This design was run with a modified .lib file in place of the original IHP SG13G2 PDK's. Gate delays, capacitances and power were changed (see the excerpt below), so these are not the results of the original IHP SG13G2. The PDK's .lef, .gds and wire RC files are unchanged.

<file path="config.mk">
export PLATFORM = ihp-sg13g2
export DESIGN_NAME = decode_stage
export DESIGN_NICKNAME = d
export VERILOG_FILES = /design/src/rtl/decode_stage.sv
export SDC_FILE = /design/constraint.sdc
export NUM_CORES = 1
export LEC_CHECK = 0
export BUFFER_PORTS_ARGS = -buffer_cell sg13g2_buf_2
export CAP_MARGIN = 20
export CORE_MARGIN = 17
export CORE_UTILIZATION = 53
export CTS_CLUSTER_SIZE = 5
export DETAILED_ROUTE_END_ITERATION = 7
export LIB_FILES = /design/modified/sg13g2_stdcell_typ_1p20V_25C.lib
export PLACE_DENSITY = 0.86
export SLEW_MARGIN = 25
export SYNTH_ARGS = -nofsm -noshare
export SYNTH_HDL_FRONTEND = slang
export SYNTH_SLANG_ARGS = --single-unit
</file>
<file path="constraint.sdc">
create_clock -name clk -period 2.5 [get_ports clk]
set_clock_uncertainty 0.2 [all_clocks]
set_input_delay 0.125 -clock clk [delete_from_list [all_inputs] [get_ports clk]]
set_output_delay 0.125 -clock clk [all_outputs]
set_load 0.03 [all_outputs]
</file>
<file path="src/rtl/decode_stage.sv">
// Instruction decode stage: combinational field/ID decode feeding a one-entry
// valid/ready output register with an accepted-instruction counter.
module decode_stage #(
    parameter int unsigned XLEN       = 32,
    parameter int unsigned SIGN_EXT   = 0,
    parameter int unsigned MAX_OPCODE = 21,
    parameter int unsigned CNT_W      = 16
) (
    input  logic             clk,
    input  logic             rst,
    input  logic             flush,
    input  logic             in_valid,
    output logic             in_ready,
    input  logic [XLEN-1:0]  ir,
    output logic             out_valid,
    input  logic             out_ready,
    output logic [XLEN-1:0]  id,
    output logic [XLEN-1:0]  rs,
    output logic [XLEN-1:0]  rt,
    output logic [XLEN-1:0]  rd,
    output logic             illegal,
    output logic [CNT_W-1:0] instr_count
);

    localparam int unsigned IMM_W = 16;

    typedef enum logic [1:0] {
        FMT_R,
        FMT_I,
        FMT_J
    } fmt_e;

    logic [5:0]       w_opcode;
    logic [5:0]       w_func;
    logic [XLEN-1:0]  w_imm;
    logic             w_illegal;
    fmt_e             w_fmt;
    logic [XLEN-1:0]  w_id;
    logic [XLEN-1:0]  w_rs;
    logic [XLEN-1:0]  w_rt;
    logic [XLEN-1:0]  w_rd;
    logic             w_accept;

    logic             r_out_valid;
    logic [XLEN-1:0]  r_id;
    logic [XLEN-1:0]  r_rs;
    logic [XLEN-1:0]  r_rt;
    logic [XLEN-1:0]  r_rd;
    logic             r_illegal;
    logic [CNT_W-1:0] r_count;

    assign w_opcode  = ir[31:26];
    assign w_func    = ir[5:0];
    assign w_illegal = 32'(w_opcode) > MAX_OPCODE;
    assign w_imm     = (SIGN_EXT != 0) ? {{(XLEN-IMM_W){ir[15]}}, ir[15:0]}
                                       : XLEN'(ir[15:0]);

    // Opcode -> instruction ID and operand format
    always_comb begin
        w_id  = '0;
        w_fmt = FMT_R;
        case (w_opcode)
            6'd0: begin
                w_id  = XLEN'(w_func) + XLEN'(1);
                w_fmt = FMT_R;
            end
            6'd1, 6'd2, 6'd5, 6'd6: begin
                w_id  = XLEN'(w_opcode) + XLEN'(4);
                w_fmt = FMT_I;
            end
            6'd3, 6'd4: begin
                w_id  = XLEN'(w_opcode) + XLEN'(4);
                w_fmt = FMT_R;
            end
            6'd7: begin
                w_id  = XLEN'(w_func) + XLEN'(11);
                w_fmt = FMT_I;
            end
            6'd8, 6'd9, 6'd10, 6'd11, 6'd12, 6'd13, 6'd14, 6'd15, 6'd20: begin
                w_id  = XLEN'(w_opcode) + XLEN'(5);
                w_fmt = FMT_I;
            end
            6'd16, 6'd17, 6'd18: begin
                w_id  = XLEN'(w_opcode) + XLEN'(5);
                w_fmt = FMT_J;
            end
            6'd19, 6'd21: begin
                w_id  = XLEN'(w_opcode) + XLEN'(5);
                w_fmt = FMT_R;
            end
            default: begin
                w_id  = '0;
                w_fmt = FMT_R;
            end
        endcase
    end

    // Operand field extraction; an illegal opcode zeroes the whole payload
    always_comb begin
        w_rs = '0;
        w_rt = '0;
        w_rd = '0;
        if (!w_illegal) begin
            case (w_fmt)
                FMT_I: begin
                    w_rs = XLEN'(ir[25:21]);
                    w_rt = w_imm;
                    w_rd = XLEN'(ir[20:16]);
                end
                FMT_J: begin
                    w_rs = XLEN'(ir[25:0]);
                end
                default: begin
                    w_rs = XLEN'(ir[25:21]);
                    w_rt = XLEN'(ir[20:16]);
                    w_rd = XLEN'(ir[15:11]);
                end
            endcase
        end
    end

    assign in_ready = !r_out_valid || out_ready;
    assign w_accept = in_valid && in_ready && !flush;

    always_ff @(posedge clk or posedge rst) begin
        if (rst) begin
            r_out_valid <= 1'b0;
            r_id        <= '0;
            r_rs        <= '0;
            r_rt        <= '0;
            r_rd        <= '0;
            r_illegal   <= 1'b0;
            r_count     <= '0;
        end else begin
            // Flush wins; an accept overrides a simultaneous consume (no bubble)
            if (flush) begin
                r_out_valid <= 1'b0;
            end else if (w_accept) begin
                r_out_valid <= 1'b1;
            end else if (out_ready) begin
                r_out_valid <= 1'b0;
            end
            if (w_accept) begin
                r_id      <= w_illegal ? '0 : w_id;
                r_rs      <= w_rs;
                r_rt      <= w_rt;
                r_rd      <= w_rd;
                r_illegal <= w_illegal;
                r_count   <= r_count + CNT_W'(1);
            end
        end
    end

    assign out_valid   = r_out_valid;
    assign id          = r_id;
    assign rs          = r_rs;
    assign rt          = r_rt;
    assign rd          = r_rd;
    assign illegal     = r_illegal;
    assign instr_count = r_count;

endmodule

</file>
<file path="ihp-sg13g2_excerpts/config.mk">
# From ihp-sg13g2/config.mk (excerpt)
# The design's config.mk overrides what is set with ?=.
export DONT_USE_CELLS += \
sg13g2_lgcp_1 \
sg13g2_sighold \
sg13g2_slgcp_1 \
sg13g2_dfrbp_2
export CORE_MARGIN ?= 17.5
export PLACE_DENSITY ?= 0.65
export MIN_ROUTING_LAYER    ?= Metal2
export MAX_ROUTING_LAYER    ?= Metal5
</file>
<file path="ihp-sg13g2_excerpts/tech.lef">
# From ihp-sg13g2/lef/sg13g2_tech.lef (excerpt)
LAYER Metal1
  TYPE ROUTING ;
  DIRECTION HORIZONTAL ;
  PITCH 0.42 ;
  WIDTH 0.16 ;
END Metal1
LAYER Metal2
  TYPE ROUTING ;
  DIRECTION VERTICAL ;
  PITCH 0.48 ;
  WIDTH 0.20 ;
END Metal2
LAYER Metal3
  TYPE ROUTING ;
  DIRECTION HORIZONTAL ;
  PITCH 0.42 ;
  WIDTH 0.20 ;
END Metal3
LAYER Metal4
  TYPE ROUTING ;
  DIRECTION VERTICAL ;
  PITCH 0.48 ;
  WIDTH 0.20 ;
END Metal4
LAYER Metal5
  TYPE ROUTING ;
  DIRECTION HORIZONTAL ;
  PITCH 0.42 ;
  WIDTH 0.20 ;
END Metal5
# From ihp-sg13g2/lef/sg13g2_stdcell.lef (excerpt)
SITE CoreSite
  CLASS CORE ;
  SIZE 0.48 BY 3.78 ;
END CoreSite
</file>
<file path="ihp-sg13g2_excerpts/setRC.tcl">
# From ihp-sg13g2/setRC.tcl (excerpt)
# Resistance in kohm and capacitance in pF, per um of wire. Final timing uses extracted values instead.
set_layer_rc -layer Metal2 -resistance 2.53519E-03 -capacitance 1.69121E-04
set_layer_rc -layer Metal3 -resistance 1.54329E-03 -capacitance 1.82832E-04
set_layer_rc -layer Metal4 -resistance 6.31424E-04 -capacitance 1.66454E-04
set_layer_rc -layer Metal5 -resistance 6.84051E-04 -capacitance 8.57431E-05
set_wire_rc -signal -resistance 2.07259E-03 -capacitance 1.73072E-04
set_wire_rc -clock -resistance 2.48603E-03 -capacitance 1.44812E-04
</file>
<file path="ihp-sg13g2_excerpts/modified/cells.lib">
/* Modified .lib (not the original IHP SG13G2 values) */
/* An excerpt, not the whole library; the values are the modified ones that the flow read. Cells:
   for some kinds of gate, the type with the most total area after synthesis of run 1. Some cells of
   the worst setup path after synthesis of run 1 are included. Some of that path's arcs have their
   delay table, with only the index points near the path's slews and loads. Where several tables fit
   an arc's edges, the slowest sets its delay; tables that set no delay on this path are left out.
   The other tables are samples, cut to their first index points. Everything else is left out. */
/* /design/modified/sg13g2_stdcell_typ_1p20V_25C.lib (modified) */
library (sg13g2_stdcell_typ_1p20V_25C) {
  delay_model : table_lookup;
  capacitive_load_unit (1,pf);
  leakage_power_unit : "1pW";
  time_unit : "1ns";
  voltage_unit : "1V";
  nom_voltage : 1.2;
  power_lut_template (POWER_7x7ds1) {
    variable_1 : input_transition_time;
    variable_2 : total_output_net_capacitance;
  }
  lu_table_template (TIMING_DELAY_7x7ds1) {
    variable_1 : input_net_transition;
    variable_2 : total_output_net_capacitance;
  }
  power_lut_template (passive_POWER_7x1ds1) {
    variable_1 : input_transition_time;
  }
  cell (sg13g2_a22oi_1) {
    area : 10.8486;
    cell_leakage_power : 176.359;
    pin (Y) {
      direction : "output";
      function : "!((A1*A2)+(B1*B2))";
      timing () {
        related_pin : "A1";
        timing_sense : negative_unate;
        timing_type : combinational;
        cell_rise (TIMING_DELAY_7x7ds1) {
          index_1 ("0.0186, 0.0966");
          index_2 ("0.001, 0.0234, 0.039");
          values ( \
            "0.0281192, 0.096486, 0.143385", \
            "0.0426546, 0.113805, 0.160898" \
          );
        }
      }
    }
    pin (A1) {
      direction : "input";
      capacitance : 0.00235874;
      rise_capacitance : 0.00234123;
      fall_capacitance : 0.00237625;
    }
    pin (A2) {
      direction : "input";
      capacitance : 0.00235272;
      rise_capacitance : 0.00239177;
      fall_capacitance : 0.00231369;
    }
    pin (B1) {
      direction : "input";
      capacitance : 0.00230878;
      rise_capacitance : 0.00241304;
      fall_capacitance : 0.00220453;
    }
    pin (B2) {
      direction : "input";
      capacitance : 0.0022917;
      rise_capacitance : 0.00233988;
      fall_capacitance : 0.00224352;
    }
  }
  cell (sg13g2_and2_1) {
    area : 9.072;
    cell_leakage_power : 268.34;
    pin (X) {
      direction : "output";
      function : "(A*B)";
      timing () {
        related_pin : "A";
        timing_sense : positive_unate;
        timing_type : combinational;
        cell_rise (TIMING_DELAY_7x7ds1) {
          index_1 ("0.0966, 0.174");
          index_2 ("0.001, 0.0234");
          values ( \
            "0.0669713, 0.114407", \
            "0.0813355, 0.129333" \
          );
        }
      }
    }
    pin (A) {
      direction : "input";
      capacitance : 0.00185607;
      rise_capacitance : 0.00185739;
      fall_capacitance : 0.00185474;
    }
    pin (B) {
      direction : "input";
      capacitance : 0.00185137;
      rise_capacitance : 0.00189033;
      fall_capacitance : 0.0018124;
    }
  }
  cell (sg13g2_and4_1) {
    area : 14.5152;
    pin (X) {
      direction : "output";
      function : "(A*B*C*D)";
      timing () {
        related_pin : "C";
        timing_sense : positive_unate;
        timing_type : combinational;
        cell_rise (TIMING_DELAY_7x7ds1) {
          index_1 ("0.0186, 0.0966");
          index_2 ("0.001, 0.0234");
          values ( \
            "0.0922604, 0.148847", \
            "0.11151, 0.168293" \
          );
        }
      }
    }
    pin (A) {
      direction : "input";
      capacitance : 0.00172993;
      rise_capacitance : 0.00172017;
      fall_capacitance : 0.00173969;
    }
    pin (B) {
      direction : "input";
      capacitance : 0.00182193;
      rise_capacitance : 0.00184709;
      fall_capacitance : 0.00179676;
    }
    pin (C) {
      direction : "input";
      capacitance : 0.00181857;
      rise_capacitance : 0.00185053;
      fall_capacitance : 0.00178661;
    }
    pin (D) {
      direction : "input";
      capacitance : 0.00182438;
      rise_capacitance : 0.00186323;
      fall_capacitance : 0.00178552;
    }
  }
  cell (sg13g2_buf_1) {
    area : 7.2576;
    cell_leakage_power : 231.666;
    pin (X) {
      direction : "output";
      function : "A";
      internal_power () {
        related_pin : "A";
        rise_power (POWER_7x7ds1) {
          index_1 ("0.0186, 0.0966");
          index_2 ("0.001, 0.0234");
          values ( \
            "0.00485726, 0.00520576", \
            "0.00462659, 0.00491224" \
          );
        }
      }
    }
    pin (A) {
      direction : "input";
      capacitance : 0.00190125;
      rise_capacitance : 0.00192589;
      fall_capacitance : 0.0018766;
    }
  }
  cell (sg13g2_buf_8) {
    area : 23.5872;
    pin (X) {
      direction : "output";
      function : "A";
      timing () {
        related_pin : "A";
        timing_sense : positive_unate;
        timing_type : combinational;
        cell_rise (TIMING_DELAY_7x7ds1) {
          index_1 ("0.0186, 0.0966");
          index_2 ("0.001, 0.1872");
          values ( \
            "0.0508421, 0.117127", \
            "0.0852474, 0.152602" \
          );
        }
      }
    }
    pin (A) {
      direction : "input";
      capacitance : 0.00719526;
      rise_capacitance : 0.00731543;
      fall_capacitance : 0.00707508;
    }
  }
  cell (sg13g2_dfrbpq_1) {
    area : 48.9888;
    cell_leakage_power : 1174.19;
    pin (Q) {
      direction : "output";
      function : "IQ";
      timing () {
        related_pin : "CLK";
        timing_sense : non_unate;
        timing_type : rising_edge;
        cell_rise (TIMING_DELAY_7x7ds1) {
          index_1 ("0.0186, 0.0966");
          index_2 ("0.039, 0.0648, 0.108");
          values ( \
            "0.196005, 0.249189, 0.33765", \
            "0.224319, 0.277238, 0.365758" \
          );
        }
      }
    }
    pin (CLK) {
      direction : "input";
      capacitance : 0.00282507;
      rise_capacitance : 0.00302874;
      fall_capacitance : 0.00258746;
      internal_power () {
        rise_power (passive_POWER_7x1ds1) {
          index_1 ("0.0186, 0.0966");
          values ( \
            "0.0101631, 0.00980766" \
          );
        }
      }
    }
    pin (D) {
      direction : "input";
      capacitance : 0.00144801;
      rise_capacitance : 0.00143772;
      fall_capacitance : 0.00145831;
    }
    pin (RESET_B) {
      direction : "input";
      capacitance : 0.00518839;
      rise_capacitance : 0.00519852;
      fall_capacitance : 0.00517995;
    }
    ff (IQ,IQN) {
      clear : "RESET_B'";
      clocked_on : "CLK";
      next_state : "D";
    }
  }
  cell (sg13g2_inv_1) {
    area : 5.4432;
    cell_leakage_power : 68.0435;
    pin (Y) {
      direction : "output";
      function : "!(A)";
      timing () {
        related_pin : "A";
        timing_sense : negative_unate;
        timing_type : combinational;
        cell_rise (TIMING_DELAY_7x7ds1) {
          index_1 ("0.0186, 0.0966, 0.174");
          index_2 ("0.001, 0.0234");
          values ( \
            "0.0131614, 0.054334", \
            "0.0254934, 0.0815226", \
            "0.031654, 0.103059" \
          );
        }
      }
    }
    pin (A) {
      direction : "input";
      capacitance : 0.00229396;
      rise_capacitance : 0.00233536;
      fall_capacitance : 0.00225257;
    }
  }
  cell (sg13g2_mux2_1) {
    area : 18.144;
    cell_leakage_power : 450.8;
    pin (X) {
      direction : "output";
      function : "(!S*A0)+(S*A1)";
      timing () {
        related_pin : "A0";
        timing_sense : positive_unate;
        timing_type : combinational;
        cell_rise (TIMING_DELAY_7x7ds1) {
          index_1 ("0.0186, 0.0966, 0.174");
          index_2 ("0.001, 0.0234");
          values ( \
            "0.0412141, 0.0780547", \
            "0.0597405, 0.0967547", \
            "0.0723476, 0.109828" \
          );
        }
      }
    }
    pin (A0) {
      direction : "input";
      capacitance : 0.00197419;
      rise_capacitance : 0.00200434;
      fall_capacitance : 0.00194404;
    }
    pin (A1) {
      direction : "input";
      capacitance : 0.00204807;
      rise_capacitance : 0.0020781;
      fall_capacitance : 0.00201805;
    }
    pin (S) {
      direction : "input";
      capacitance : 0.00358572;
      rise_capacitance : 0.00361858;
      fall_capacitance : 0.00355286;
    }
  }
  cell (sg13g2_nand2_1) {
    area : 7.2576;
    cell_leakage_power : 177.115;
    pin (Y) {
      direction : "output";
      function : "!(A*B)";
      internal_power () {
        related_pin : "B";
        rise_power (POWER_7x7ds1) {
          index_1 ("0.0186, 0.0966, 0.174");
          index_2 ("0.001, 0.0234, 0.039");
          values ( \
            "0.00210997, 0.00226955, 0.00224286", \
            "0.00194495, 0.00212231, 0.00212793", \
            "0.00207079, 0.0020556, 0.00209574" \
          );
        }
      }
    }
    pin (A) {
      direction : "input";
      capacitance : 0.00196243;
      rise_capacitance : 0.0019908;
      fall_capacitance : 0.00193407;
    }
    pin (B) {
      direction : "input";
      capacitance : 0.00202512;
      rise_capacitance : 0.0021053;
      fall_capacitance : 0.00194494;
    }
  }
  cell (sg13g2_nand4_1) {
    area : 10.8864;
    pin (Y) {
      direction : "output";
      function : "!(A*B*C*D)";
      timing () {
        related_pin : "D";
        timing_sense : negative_unate;
        timing_type : combinational;
        cell_fall (TIMING_DELAY_7x7ds1) {
          index_1 ("0.0186, 0.0966");
          index_2 ("0.001, 0.0234, 0.039");
          values ( \
            "0.0630468, 0.198276, 0.291414", \
            "0.0826834, 0.220389, 0.3138" \
          );
        }
      }
    }
    pin (A) {
      direction : "input";
      capacitance : 0.0019523;
      rise_capacitance : 0.00197368;
      fall_capacitance : 0.00193091;
    }
    pin (B) {
      direction : "input";
      capacitance : 0.00204703;
      rise_capacitance : 0.00211275;
      fall_capacitance : 0.00198131;
    }
    pin (C) {
      direction : "input";
      capacitance : 0.00205977;
      rise_capacitance : 0.00213413;
      fall_capacitance : 0.00198541;
    }
    pin (D) {
      direction : "input";
      capacitance : 0.00203955;
      rise_capacitance : 0.00212246;
      fall_capacitance : 0.00195665;
    }
  }
  cell (sg13g2_nor3_1) {
    area : 9.072;
    cell_leakage_power : 102.691;
    pin (Y) {
      direction : "output";
      function : "!(A+B+C)";
      timing () {
        related_pin : "A";
        timing_sense : negative_unate;
        timing_type : combinational;
        cell_rise (TIMING_DELAY_7x7ds1) {
          index_1 ("0.0186, 0.0966, 0.174");
          index_2 ("0.001, 0.0234");
          values ( \
            "0.0498983, 0.179141", \
            "0.066521, 0.19694", \
            "0.0766162, 0.211044" \
          );
        }
      }
    }
    pin (A) {
      direction : "input";
      capacitance : 0.00231845;
      rise_capacitance : 0.002287;
      fall_capacitance : 0.0023499;
    }
    pin (B) {
      direction : "input";
      capacitance : 0.00232714;
      rise_capacitance : 0.00231974;
      fall_capacitance : 0.00233455;
    }
    pin (C) {
      direction : "input";
      capacitance : 0.00223205;
      rise_capacitance : 0.00229166;
      fall_capacitance : 0.00217243;
    }
  }
  cell (sg13g2_o21ai_1) {
    area : 9.072;
    cell_leakage_power : 252.014;
    pin (Y) {
      direction : "output";
      function : "!((A1+A2)*B1)";
      timing () {
        related_pin : "A1";
        timing_sense : negative_unate;
        timing_type : combinational;
        cell_rise (TIMING_DELAY_7x7ds1) {
          index_1 ("0.0186, 0.0966");
          index_2 ("0.001, 0.0234, 0.039");
          values ( \
            "0.0588205, 0.196792, 0.291266", \
            "0.0839065, 0.225308, 0.320031" \
          );
        }
      }
    }
    pin (A1) {
      direction : "input";
      capacitance : 0.00300068;
      rise_capacitance : 0.00308312;
      fall_capacitance : 0.00291824;
    }
    pin (A2) {
      direction : "input";
      capacitance : 0.00297313;
      rise_capacitance : 0.00313951;
      fall_capacitance : 0.00280676;
    }
    pin (B1) {
      direction : "input";
      capacitance : 0.00285657;
      rise_capacitance : 0.00293666;
      fall_capacitance : 0.00277648;
    }
  }
  cell (sg13g2_or3_1) {
    area : 12.7008;
    cell_leakage_power : 220.681;
    pin (X) {
      direction : "output";
      function : "(A+B+C)";
      timing () {
        related_pin : "A";
        timing_sense : positive_unate;
        timing_type : combinational;
        cell_rise (TIMING_DELAY_7x7ds1) {
          index_1 ("0.0186, 0.0966, 0.174");
          index_2 ("0.001, 0.0234, 0.039");
          values ( \
            "0.0471262, 0.0965038, 0.128412", \
            "0.0769727, 0.126638, 0.158517", \
            "0.0972645, 0.147727, 0.179579" \
          );
        }
      }
    }
    pin (A) {
      direction : "input";
      capacitance : 0.00186785;
      rise_capacitance : 0.00187546;
      fall_capacitance : 0.00186024;
    }
    pin (B) {
      direction : "input";
      capacitance : 0.00181989;
      rise_capacitance : 0.00184635;
      fall_capacitance : 0.00179343;
    }
    pin (C) {
      direction : "input";
      capacitance : 0.00173022;
      rise_capacitance : 0.00179956;
      fall_capacitance : 0.00166088;
    }
  }
  cell (sg13g2_tielo) {
    area : 7.2576;
    cell_leakage_power : 78.6733;
    pin (L_LO) {
      direction : "output";
      function : "0";
    }
  }
  cell (sg13g2_xnor2_1) {
    area : 14.5152;
    cell_leakage_power : 319.418;
    pin (Y) {
      direction : "output";
      function : "!(A^B)";
      timing () {
        related_pin : "B";
        timing_sense : positive_unate;
        timing_type : combinational;
        when : "A";
        cell_fall (TIMING_DELAY_7x7ds1) {
          index_1 ("0.0186, 0.0966, 0.174");
          index_2 ("0.001, 0.0234");
          values ( \
            "0.0669041, 0.151767", \
            "0.0966809, 0.183788", \
            "0.116016, 0.204198" \
          );
        }
      }
    }
    pin (A) {
      direction : "input";
      capacitance : 0.00545314;
      rise_capacitance : 0.00548533;
      fall_capacitance : 0.00542094;
    }
    pin (B) {
      direction : "input";
      capacitance : 0.00493566;
      rise_capacitance : 0.00495632;
      fall_capacitance : 0.004915;
    }
  }
}
</file>
The following results are with the modified .lib, not the original.
Cells and area after synthesis of run 1, for the excerpt's cell types:

Cells by type
* dfrbpq_1: count 72, area 3527.2 um^2
* buf_1: count 88, area 638.7 um^2
* nand2_1: count 78, area 566.1 um^2
* o21ai_1: count 50, area 453.6 um^2
* mux2_1: count 16, area 290.3 um^2
* xnor2_1: count 16, area 232.2 um^2
* a22oi_1: count 13, area 141.0 um^2
* inv_1: count 22, area 119.8 um^2
* nor3_1: count 11, area 99.8 um^2
* and2_1: count 7, area 63.5 um^2
* and4_1: count 3, area 43.5 um^2
* or3_1: count 3, area 38.1 um^2
* buf_8: count 1, area 23.6 um^2
* nand4_1: count 2, area 21.8 um^2
* tielo: count 1, area 7.3 um^2
* types not in the excerpt (16): count 63, area 685.8 um^2
* all cells: count 446, area 6952.3 um^2

Worst setup path after synthesis of run 1, arc by arc:

Ideal clock, no wire load.

* kind: register to register
* launch clock arrival: 0.0000 ns

Arcs
* dfrbpq_1: pins CLK to Q, transitions rise to rise, input slew 0.0000 ns, load capacitance 0.0393 pF, cell delay 0.1899 ns, output arrival 0.1899 ns
* and2_1: pins A to X, transitions rise to rise, input slew 0.1235 ns, load capacitance 0.0037 pF, cell delay 0.0778 ns, output arrival 0.2677 ns
* and4_1: pins C to X, transitions rise to rise, input slew 0.0223 ns, load capacitance 0.0088 pF, cell delay 0.1129 ns, output arrival 0.3806 ns
* and4_1: pins C to X, transitions rise to rise, input slew 0.0417 ns, load capacitance 0.0073 pF, cell delay 0.1139 ns, output arrival 0.4946 ns
* buf_8: pins A to X, transitions rise to rise, input slew 0.0385 ns, load capacitance 0.0135 pF, cell delay 0.0641 ns, output arrival 0.5586 ns
* nand4_1: pins D to Y, transitions rise to fall, input slew 0.0194 ns, load capacitance 0.0049 pF, cell delay 0.0869 ns, output arrival 0.6455 ns
* xnor2_1: pins B to Y, transitions fall to fall, input slew 0.0805 ns, load capacitance 0.0015 pF, cell delay 0.0923 ns, output arrival 0.7378 ns

* data arrival time: 0.7378 ns
* required time: 2.2087 ns
* setup slack: 1.4709 ns

The following results are with the modified .lib, not the original.
==> results of run 1 <==
where the power goes:
group          internal [µW]  total (µW)  switching (µW)
Sequential              1560        1610            45.3
Clock                    505         816             311
Combinational            169         489             319
Total                   2240        2910             676
layer usage:
layer / GRT usage, % / vias up / part of all wire, %
Metal5: 0 / - / 0.049
Metal4: 1.143 / 2 / 6.7
Metal3: 16.29 / 174 / 42
Metal2: 29.61 / 1745 / 51
Metal1: - / 1774 / -
registers in the layout (all words and copies together), names as in the netlist:
signal	cells
id	7
illegal	1
instr_count	16
out_valid	1
rd	5
rs	26
rt	16
cell usage in the layout, fill, tap and decap left out, drive strengths merged:
cell type / n
nor2: 7
dfrbpq: 72
mux2: 16
xor2: 7
and3: 3
nor2b: 7
or3: 3
nor4: 2
and4: 3
tielo: 74
buf: 173
o21ai: 50
xnor2: 16
a21o: 8
nand4: 2
nand2b: 3
nand3: 7
nor3: 11
inv: 22
dlygate4sd3: 49
a21oi: 8
or4: 1
nand2: 78
a22oi: 13
nand3b: 1
and2: 7
critical path, stage by stage:
cell and delay, ps:
dlygate4sd3_1 310, buf_2 60, nor2b_2 70, and2_1 90, buf_1 140, buf_1 160
nand4_1 100, dlygate4sd3_1 360, o21ai_1 80, dlygate4sd3_1 350
cell families (layout without fill, tap and decap cells):
| family | after synthesis | after routing |
|---|---|---|
| and+or+nand+nor | 135 | 135 |
| DFF | 72 | 72 |
| AOI/OAI and AO/OA | 79 | 79 |
| other | 1 | 74 |
| muxes | 16 | 16 |
| buffers and inverters | 120 | 244 |
| xor gates and xnor gates | 23 | 23 |
final timing paths:
kind | endpoint | slack, ps
max | id[6]$_DFFE_PP0P_ | 620
min | id[2]$_DFFE_PP0P_ | -0.8
max reg2reg | id[6]$_DFFE_PP0P_ | 760
min reg2reg | id[2]$_DFFE_PP0P_ | -0.8
max in group asynchronous | id[6]$_DFFE_PP0P_ | 1240
min in group asynchronous | instr_count[12]$_DFFE_PP0P_ | 220
Yosys cell counts (all sizes together):
master and n:
and2 7, or4 1, nor4 2, nor2b 7, xnor2 16, inv 22
a21o 8, nand3 7, tielo 1, and4 3, mux2 16, xor2 7
a21oi 8, or3 3, nand2b 3, o21ai 50, nand4 2, nor3 11
nor2 7, nand2 78, dfrbpq 72, buf 98, nand3b 1, and3 3
a22oi 13
cell type report:
type | instances | area [µm²]
Fill cell | 481 | 3221
Inverter | 22 | 119.8
Clock buffer | 25 | 508.0
Sequential cell | 72 | 3527
Timing Repair Buffer | 197 | 2072
Tie cell | 74 | 537.1
Multi-Input combinational cell | 253 | 2538
stage by stage:
| stage | cells | hold WS (ps) | setup slack [ps] |
|---|---|---|---|
| 6_report | 643 | -0.8221 | 623.0 |
| 5_1_grt | 643 | 7.097 | 583.5 |
| 4_1_cts | 643 | 0.3925 | 693.0 |
| 3_5_place_dp | 569 | -10.39 | 1169 |
| 3_3_place_gp | 569 | -13.88 | 1228 |
| 2_1_floorplan | 519 | -40.85 | 1243 |
==> metrics.csv, run 1 <==
stage;metric;value;unit
synth;ranking of synthesized cells by area;dfrbpq_1, buf_1, nand2_1, o21ai_1, mux2_1;
setup_path;CP Launch Type;input port;
grt;antenna violations before repair;0;
setup_path;RR Startpoint;out_valid$_DFFE_PP0P_;
setup_path;worst reg2reg path depth;8;
status;violated checks;hold timing, fanout limit;
setup_path;crit path capture type;flop;
cells_and_area;post-route cell area;0.009302;mm²
placement;port bufs;109;
power_and_ir_drop;Leakage;0.4799;µW
routing;WL Metal2;9.423;mm
routing;final WL;18.34;mm
timing;Setup TNS;0;ps
synth;post-synth top area cell;dfrbpq_1;
synth;post-synthesis simple-gate area fraction;16.47;%
timing;Slew HR;91.15;%
clocking;clock latency on the worst-skew pair;280;ps
setup_path;crit path from;in_valid;
worst_hold_path;Min-Delay Path Class;reg2reg;
setup_path;crit path DAT;1870;ps
grt;first-pass GRT wire length;27.65;mm
floorplanning;Die Ht;148.5;µm
timing;RSZ-0062 raised after global routing;false;
floorplanning;Core Box Area;0.01252;mm²
clocking;clock buffer depth;2;
timing;Hold WS;-0.8221;ps
timing;pins over their fanout limit;1;
placement;Post-DP HPWL;13.00;mm
routing;Pre-Repair DR Iteration Count;5;
clocking;# resized after CTS;0;
timing;final hold vios;1;
timing;Slew Viols, Final;0;
routing;drc violations;0;
clocking;Reg clk slew, reported paths;30;ps
floorplanning;chip width;148.5;µm
timing;final clock period utilization by the worst path;75.08;%
status;status;complete, but fails checks;
placement;dpl cell area;0.007994;mm²
power_and_ir_drop;maximum vdd drop;3.266;mV
grt;vias in the first global route;3816;
cells_and_area;Layout Nets;674;
synth;Syn Area/Cell;15.59;µm²
routing;detailed-route wire length per cell;28.52;µm
clocking;CTS root buf;buf_4;
synth;largest family of logic cells by synthesized area;simple AND/OR/NAND/NOR gates;
grt;GRT Util Overall;11.35;%
clocking;CTS tree;done;
synth;post-synthesis mux area share;4.176;%
floorplanning;full die area;0.02206;mm²
routing;total number of vias;3695;
grt;GRT overflow;0;
routing;Via density;5.747;
cells_and_area;final core occ;74.28;%
synth;Syn Inst Count;446;
worst_hold_path;hold wc startpoint;id[2]$_DFFE_PP0P_;
cells_and_area;share of cells above drive strength 1;21.31;%
worst_hold_path;hold path depth;2;
synth;distinct cell type count after synthesis;31;
synth;top cell type's share of synthesized area;50.73;%
timing;fin crit period;1877;ps
routing;Detail Route Metal4 WL;1.230;mm
timing;Worst-Margin Slew;221.8;ps
synth;sequential fraction of the synthesis area;50.73;%
power_and_ir_drop;pwr dens;313.1;mW/mm²
clocking;TritonCTS Sinks;72;
synth;Yosys reg bits;72;
synth;synth warn;1;
clocking;TritonCTS Buffers;17;
timing;final setup fails;0;
clocking;# hold bufs at CTS;49;
routing;WL Metal3;7.678;mm
synth;Compound-Gate Fraction of Synth Area;11.06;%
grt;largest net degree at the start of global routing;17;
setup_path;Crit Path Class;in2reg;
power_and_ir_drop;total power;2912;µW
cells_and_area;Synth-to-Final Area Change;33.79;%
routing;post-route ant nets;0;
synth;XOR/XNOR share of the synthesized area;4.802;%
clocking;CTS HTree Levels;4;
cells_and_area;# diodes;0;
placement;Placer Congestion;0.5671;
flow_run;max-cap violations;0;
floorplanning;FP Rows;29;
clocking;Post-CTS Setup Bufs;0;
routing;drt initial violations;204;
floorplanning;Starting Density;55.52;%
floorplanning;# Taps;0;
timing;fmax;532.8;MHz
setup_path;worst-path fanout max;8;
synth;Post-Synthesis Cell Area;0.006953;mm²
setup_path;WP data required;2490;ps
floorplanning;# IOs;184;
No activity file was read; power rests on OpenSTA's default activity.
==> inputs of run 2 (changes only) <==
--- a/config.mk
+++ b/config.mk
@@ -8,11 +8,11 @@
 export BUFFER_PORTS_ARGS = -buffer_cell sg13g2_buf_2
 export CAP_MARGIN = 20
 export CORE_MARGIN = 17
-export CORE_UTILIZATION = 53
+export CORE_UTILIZATION = 45
 export CTS_CLUSTER_SIZE = 5
 export DETAILED_ROUTE_END_ITERATION = 7
 export LIB_FILES = /design/modified/sg13g2_stdcell_typ_1p20V_25C.lib
-export PLACE_DENSITY = 0.86
+export PLACE_DENSITY = 0.77
 export SLEW_MARGIN = 25
 export SYNTH_ARGS = -nofsm -noshare
 export SYNTH_HDL_FRONTEND = slang
==> constraint.sdc (replaced) <==
create_clock -name clk -period 1.56 [get_ports clk]
set_clock_uncertainty 0.2 [all_clocks]
set_input_delay 0.078 -clock clk [delete_from_list [all_inputs] [get_ports clk]]
set_output_delay 0.078 -clock clk [all_outputs]
set_load 0.03 [all_outputs]
The following results are with the modified .lib, not the original.
==> run 2 against run 1 <==
Compared with the run above:
- cell area increased by 3.0%
- global-route usage decreased by 2.1 points
- combinational power increased by 64%
- total power is 60% higher
- register-to-register slack got worse by 610 ps
- flip-flop and latch count unchanged
- sequential power is 60% higher
- core utilization down 10 points
- the run still ends with hold timing, fanout limit unresolved
- first-iteration DRC count rose by 19%
- critical endpoint is now id[3]$_DFFE_PP0P_
- largest cell class unchanged
- non-clock buffer count grew 17
==> metrics.csv, run 2 (synthesized netlist as in run 1, its figures left out) <==
stage;metric;value;unit;change
power_and_ir_drop;pwr dens;486.9;mW/mm²;+56%
routing;detailed-route wire length per cell;26.39;µm;-7.5%
timing;final clock period utilization by the worst path;98.98;%;
timing;final setup fails;0;;unchanged
setup_path;sum of buffers and inverters on the critical path;5;;-1
clocking;clock buffer depth;2;;unchanged
timing;Setup WS post-layout;15.95;ps;-607.0 ps
cells_and_area;Synth-to-Final Area Change;37.87;%;
clocking;CTS tree;done;;
placement;port bufs;109;;unchanged
floorplanning;Starting Density;46.41;%;-9.1 points
timing;Slew Viols, Final;0;;unchanged
power_and_ir_drop;Sw Pwr;1058;µW;+57%
routing;total number of vias;3567;;-3.5%
clocking;TritonCTS Buffers;17;;unchanged
routing;Pre-Repair DR Iteration Count;4;;-1
clocking;CTS root buf;buf_4;;
routing;Detail Route Metal4 WL;765;µm;-38%
power_and_ir_drop;switching part of the total;22.67;%;-0.52 points
setup_path;CP dominant cell by count;dlygate4sd3_1;;
routing;top sig layer;Metal4;;
placement;pre-CTS WS;399.8;ps;-769.2 ps
timing;fmax;647.6;MHz;
routing;post-route ant nets;0;;unchanged
floorplanning;chip width;158.3;µm;+6.6%
floorplanning;FP Rows;32;;+10%
setup_path;CP max stage delay;360;ps;about the same
grt;antenna violations before repair;0;;unchanged
power_and_ir_drop;share of total power in combinational logic;17.2;%;+0.4 points
timing;Setup TNS;0;ps;unchanged
setup_path;crit path capture type;flop;;
cells_and_area;number of fill cells;723;;+50%
floorplanning;# Taps;0;;unchanged
power_and_ir_drop;Internal;3609;µW;+61%
power_and_ir_drop;sequential fraction of design power;55.1;%;about the same
routing;Via density;5.405;;-6.0%
power_and_ir_drop;Leakage;0.6566;µW;+37%
floorplanning;Core Box Area;0.01498;mm²;+20%
cells_and_area;share of cells above drive strength 1;21.67;%;+0.36 points
power_and_ir_drop;total power;4668;µW;+60%
timing;Hold WS;-8.431;ps;-7.609 ps
grt;largest net degree at the start of global routing;17;;unchanged
cells_and_area;most common cell after layout, fill and taps aside;buf_2;;
timing;pins over their fanout limit;1;;unchanged
power_and_ir_drop;Clk pwr share;27.7;%;-0.3 points
floorplanning;Die Ht;158.3;µm;+6.6%
cells_and_area;most frequent cells in the layout;buf_2, nand2_1, tielo, dfrbpq_1, dlygate4sd3_1;;
routing;drc violations;0;;unchanged
timing;Slew HR;90.71;%;-0.44 points
grt;vias in the first global route;3705;;-2.9%
routing;WL Metal2;8.735;mm;-7.3%
power_and_ir_drop;maximum vdd drop;7.788;mV;+140%
setup_path;critical path cell sequence;dlygate4sd3_1 > buf_2 > buf_2 > nor2b_2 > a22oi_1 > dlygate4sd3_1 > o21ai_1 > dlygate4sd3_1 > a22oi_1 > o21ai_1;;
setup_path;CP Launch Type;input port;;
grt;GRT Util Overall;9.222;%;-2.1 points
grt;GRT overflow;0;;unchanged
routing;WL Metal3;7.918;mm;+3.1%
setup_path;slowest stage cell, crit path;dlygate4sd3_1;;
cells_and_area;Layout Nets;691;;+2.5%
status;status;complete, but fails checks;;
timing;Worst-Margin Slew;232.9;ps;+11.13 ps
placement;dpl cell area;0.007996;mm²;about the same
setup_path;crit path DAT;1510;ps;-360 ps
timing;RSZ-0062 raised after global routing;false;;
placement;Post-DP HPWL;12.94;mm;-0.42%
clocking;TritonCTS Sinks;72;;unchanged
setup_path;worst-path fanout max;7;;-1
routing;drt initial violations;243;;+19%
clocking;CTS HTree Levels;4;;unchanged
grt;first-pass GRT wire length;25.94;mm;-6.2%
floorplanning;full die area;0.02506;mm²;+14%
setup_path;delay-heaviest family, CP;buffers and inverters;;
status;violated checks;hold timing, fanout limit;;
setup_path;WP data required;1530;ps;-960 ps
clocking;Reg clk slew, reported paths;30;ps;about the same
setup_path;Crit Path Class;in2reg;;
timing;final hold vios;2;;+1
floorplanning;# IOs;184;;unchanged
timing;fin crit period;1544;ps;
cells_and_area;max reg flops;26;;unchanged
cells_and_area;post-route cell area;0.009585;mm²;+3.0%
clocking;clock latency on the worst-skew pair;270;ps;about the same
flow_run;max-cap violations;0;;unchanged
cells_and_area;# diodes;0;;unchanged
worst_hold_path;Min-Delay Path Class;in2reg;;
routing;final WL;17.42;mm;-5.0%
placement;Placer Congestion;0.5808;;+2.4%
-- run 2: cell count changes in the layout (fill, tap and decap cells not counted) --
cell	delta
dlygate4sd3_1	+14
a21oi_1	-1
a21oi_2	+1
and2_1	-1
and2_2	+1
buf_2	+1
buf_4	+1
dlygate4sd2_1	+1
nand2b_1	-1
nand2b_2	+1
nor2b_1	-1
nor2b_2	+1
-- run 2: worst reg2reg max path: stages, from the launching register on --
cell,delay [ps]
dfrbpq_1,140
nand2b_2,30
and2_2,110
nand2_1,50
dlygate4sd3_1,360
o21ai_1,80
dlygate4sd3_1,350
-- run 2: routing by layer --
metal,vias to the layer above,track usage (%)
Metal2,1638,23.44
Metal3,126,14.36
Metal1,1803,-
Metal5,-,0
Metal4,0,0.09163
-- run 2: what timing repair did --
item,in CTS,in global routing
setup buffers,0,2
endpoints found under the hold margin,91,1
hold buffers,66,1
endpoints found under the setup margin,0,12
gates resized for setup,0,7
-- run 2: final cells by class --
type,instances,area [µm²],area share [%]
multi-input cells,253,2555,26.65
flip-flops and latches,72,3527,36.80
tie cells,74,537.1,5.603
clock buffers,25,508.0,5.300
repair buffers,214,2339,24.40
inverters,22,119.8,1.249
-- run 2: power by group through the flow --
stage          clock, µW  combinational [µW]  sequential, µW
2_1_floorplan          0                 339            2740
3_3_place_gp           0                 678            2590
3_5_place_dp           0                 688            2590
4_1_cts             1300                 785            2570
5_1_grt             1390                 858            2590
6_report            1290                 802            2570
-- run 2: through the flow --
stage          std cells  utilization, %
2_1_floorplan        519               -
3_3_place_gp         569           53.38
3_5_place_dp         569           53.38
4_1_cts              660           63.97
5_1_grt              660           63.99
6_report             660           63.99
-- run 2: worst paths after layout --
check | from | to | slack [ps] | cells after the start
worst max register to register | out_valid$_DFFE_PP0P_ | rs[14]$_DFFE_PP0P_ | 150 | 6
worst min-delay path | ir[26] | id[6]$_DFFE_PP0P_ | -8 | 6
min in group asynchronous | rst | rd[4]$_DFFE_PP0P_ | 300 | 4
max in group asynchronous | rst | rs[21]$_DFFE_PP0P_ | 490 | 5
worst max-delay path | ir[30] | id[3]$_DFFE_PP0P_ | 20 | 10
worst min register to register | rs[17]$_DFFE_PP0P_ | rs[17]$_DFFE_PP0P_ | 0 | 1
==> inputs of run 3 (changes only) <==
--- a/config.mk
+++ b/config.mk
@@ -13,6 +13,7 @@
 export DETAILED_ROUTE_END_ITERATION = 7
 export LIB_FILES = /design/modified/sg13g2_stdcell_typ_1p20V_25C.lib
 export PLACE_DENSITY = 0.77
+export SETUP_SLACK_MARGIN = 0.2
 export SLEW_MARGIN = 25
 export SYNTH_ARGS = -nofsm -noshare
 export SYNTH_HDL_FRONTEND = slang
The following results are with the modified .lib, not the original.
==> run 3 against run 2 <==
Compared with the run above:
- the flow still finishes with violations (hold timing, fanout limit)
- combinational power decreased by 3.1%
- core utilization decreased by 1.5 points
- final cell count decreased by 2.0%
- hold slack improved by 5.8 ps
- sequential power about the same
- count of clock-buffer cells in the layout unchanged
- worst setup slack improved by 210 ps
- cell area decreased by 2.3%
- highest routed layer unchanged
==> metrics.csv, run 3 (synthesized netlist as in run 1, its figures left out) <==
stage;metric;value;unit;change
clocking;clock buffer depth;2;;unchanged
timing;Setup WS post-layout;223.2;ps;+207.2 ps
setup_path;crit path capture type;flop;;
placement;dpl cell area;0.007996;mm²;unchanged
placement;Post-DP HPWL;12.94;mm;unchanged
grt;antenna violations before repair;0;;unchanged
timing;Slew Viols, Final;0;;unchanged
setup_path;CP Launch Type;input port;;
cells_and_area;share of cells above drive strength 1;22.41;%;+0.74 points
grt;GRT Metal3 Usage;14.05;%;-0.31 points
placement;pre-CTS WS;399.8;ps;unchanged
worst_hold_path;hold wc startpoint;id[2]$_DFFE_PP0P_;;
grt;largest net degree at the start of global routing;17;;unchanged
floorplanning;Starting Density;46.41;%;unchanged
placement;port bufs;109;;unchanged
grt;GRT overflow;0;;unchanged
floorplanning;full die area;0.02506;mm²;unchanged
grt;global routing Metal4 resource utilization;0.3115;%;+0.22 points
cells_and_area;max reg flops;26;;unchanged
setup_path;WP data required;1540;ps;about the same
power_and_ir_drop;Sw Pwr;1053;µW;-0.46%
grt;vias in the first global route;3644;;-1.6%
floorplanning;Core Box Area;0.01498;mm²;unchanged
cells_and_area;Synth-to-Final Area Change;34.71;%;
flow_run;max-cap violations;0;;unchanged
routing;drt initial violations;172;;-29%
cells_and_area;Layout Nets;678;;-1.9%
timing;fin crit period;1337;ps;-207.2 ps
setup_path;worst-path fanout max;6;;-1
floorplanning;# Taps;0;;unchanged
cells_and_area;# diodes;0;;unchanged
timing;Hold WS;-2.662;ps;+5.768 ps
power_and_ir_drop;Internal;3589;µW;-0.54%
cells_and_area;post-route non-filler standard cell count;647;;-2.0%
timing;final clock period utilization by the worst path;85.69;%;-13 points
grt;first-pass GRT wire length;25.07;mm;-3.4%
timing;fmax;748.1;MHz;+16%
placement;Post-Place Cells;569;;unchanged
clocking;clock latency on the worst-skew pair;270;ps;about the same
routing;total number of vias;3469;;-2.7%
clocking;CTS tree;done;;
routing;drc violations;0;;unchanged
floorplanning;# IOs;184;;unchanged
placement;Placer Congestion;0.5808;;unchanged
power_and_ir_drop;Clk pwr share;27.8;%;about the same
setup_path;Crit Path Class;in2reg;;
routing;Via density;5.362;;-0.79%
power_and_ir_drop;sequential fraction of design power;55.4;%;+0.3 points
worst_hold_path;Min-Delay Path Class;reg2reg;;
setup_path;RR Startpoint;instr_count[0]$_DFFE_PP0P_;;
setup_path;crit path DAT;1320;ps;-190 ps
setup_path;crit path from;ir[28];;
status;status;complete, but fails checks;;
floorplanning;Die Ht;158.3;µm;unchanged
grt;busiest grt layer;Metal2;;
routing;Pre-Repair DR Iteration Count;4;;unchanged
timing;final setup fails;0;;unchanged
clocking;TritonCTS Buffers;17;;unchanged
clocking;Reg clk slew, reported paths;30;ps;about the same
floorplanning;chip width;158.3;µm;unchanged
power_and_ir_drop;share of total power in combinational logic;16.7;%;-0.5 points
clocking;CTS HTree Levels;4;;unchanged
timing;final hold vios;2;;unchanged
routing;final WL;17.06;mm;-2.0%
status;violated checks;hold timing, fanout limit;;
cells_and_area;post-route cell area;0.009366;mm²;-2.3%
power_and_ir_drop;Leakage;0.6693;µW;+1.9%
floorplanning;FP Rows;32;;unchanged
power_and_ir_drop;pwr dens;495.7;mW/mm²;+1.8%
clocking;TritonCTS Sinks;72;;unchanged
timing;RSZ-0062 raised after global routing;true;;
cells_and_area;most common cell after layout, fill and taps aside;buf_2;;
clocking;CTS root buf;buf_4;;
power_and_ir_drop;switching part of the total;22.69;%;about the same
cells_and_area;most frequent cells in the layout;buf_2, nand2_1, tielo, dfrbpq_1;;
routing;detailed-route wire length per cell;26.37;µm;about the same
timing;Worst-Margin Slew;244.1;ps;+11.13 ps
power_and_ir_drop;maximum vdd drop;7.729;mV;-0.76%
grt;Metal2 Usage GRT;22.41;%;-1.0 points
timing;pins over their fanout limit;1;;unchanged
routing;post-route ant nets;0;;unchanged
grt;GRT Util Overall;8.956;%;-0.27 points
timing;Setup TNS;0;ps;unchanged
timing;Slew HR;90.27;%;-0.44 points
==> run 3: cell count changes in the layout (fill, tap and decap cells not counted), sizes merged <==
cell	previous run	this run
dlygate4sd3	63	50
==> run 3: per-layer routing <==
metal / vias to the layer above / wire, µm
Metal5: - / 0
Metal3: 88 / 7792
Metal1: 1778 / -
Metal4: 0 / 565
Metal2: 1603 / 8705
==> run 3: worst paths after layout <==
kind                                                to  slack [ps]  depth (start not counted)
setup / recovery                     rt[2]$_DFFE_PP0P_         220                          8
hold / removal                       id[2]$_DFFE_PP0P_          -3                          2
setup reg to reg           instr_count[15]$_DFFE_PP0P_         260                          6
hold reg to reg                      id[2]$_DFFE_PP0P_          -3                          2
max in group asynchronous           rs[24]$_DFFE_PP0P_         480                          5
min in group asynchronous            rd[4]$_DFFE_PP0P_         310                          4
==> run 3: critical path, stage by stage <==
cell and delay, ps:
dlygate4sd3_1 330, buf_2 90, buf_1 100, o21ai_1 100
a21o_1 80, dlygate4sd3_1 370, mux2_1 90, o21ai_1 70
==> run 3: final cells by class <==
| cell class | instances | area (µm²) |
|---|---|---|
| Fill cell | 721 | 5614 |
| Sequential cell | 72 | 3527 |
| Multi-Input combinational cell | 253 | 2546 |
| Timing Repair Buffer | 201 | 2128 |
| Tie cell | 74 | 537.1 |
| Clock buffer | 25 | 508.0 |
| Inverter | 22 | 119.8 |
==> run 3: power by group through the flow <==
stage | Combinational [µW] | Sequential (µW) | Clock, µW
after detailed placement | 688 | 2590 | 0
after CTS | 758 | 2570 | 1300
final | 777 | 2570 | 1290
after floorplan | 339 | 2740 | 0
after global routing | 833 | 2590 | 1380
after global placement | 678 | 2590 | 0
==> run 3: per-stage QoR <==
stage	power, µW	utilization [%]	hold WS [ps]
finish	4643	62.52	-2.662
global route	4808	62.52	1.911
CTS	4635	62.00	2.903
detailed placement	3281	53.38	-30.03
global placement	3266	53.38	-32.17
floorplan	3076	-	-87.85
==> run 3: repair_timing <==
item	in CTS	in global routing
setup buffers	0	2
hold buffers	48	3
endpoints found under the hold margin	91	3
endpoints found under the setup margin	0	7
gates resized for setup	0	8
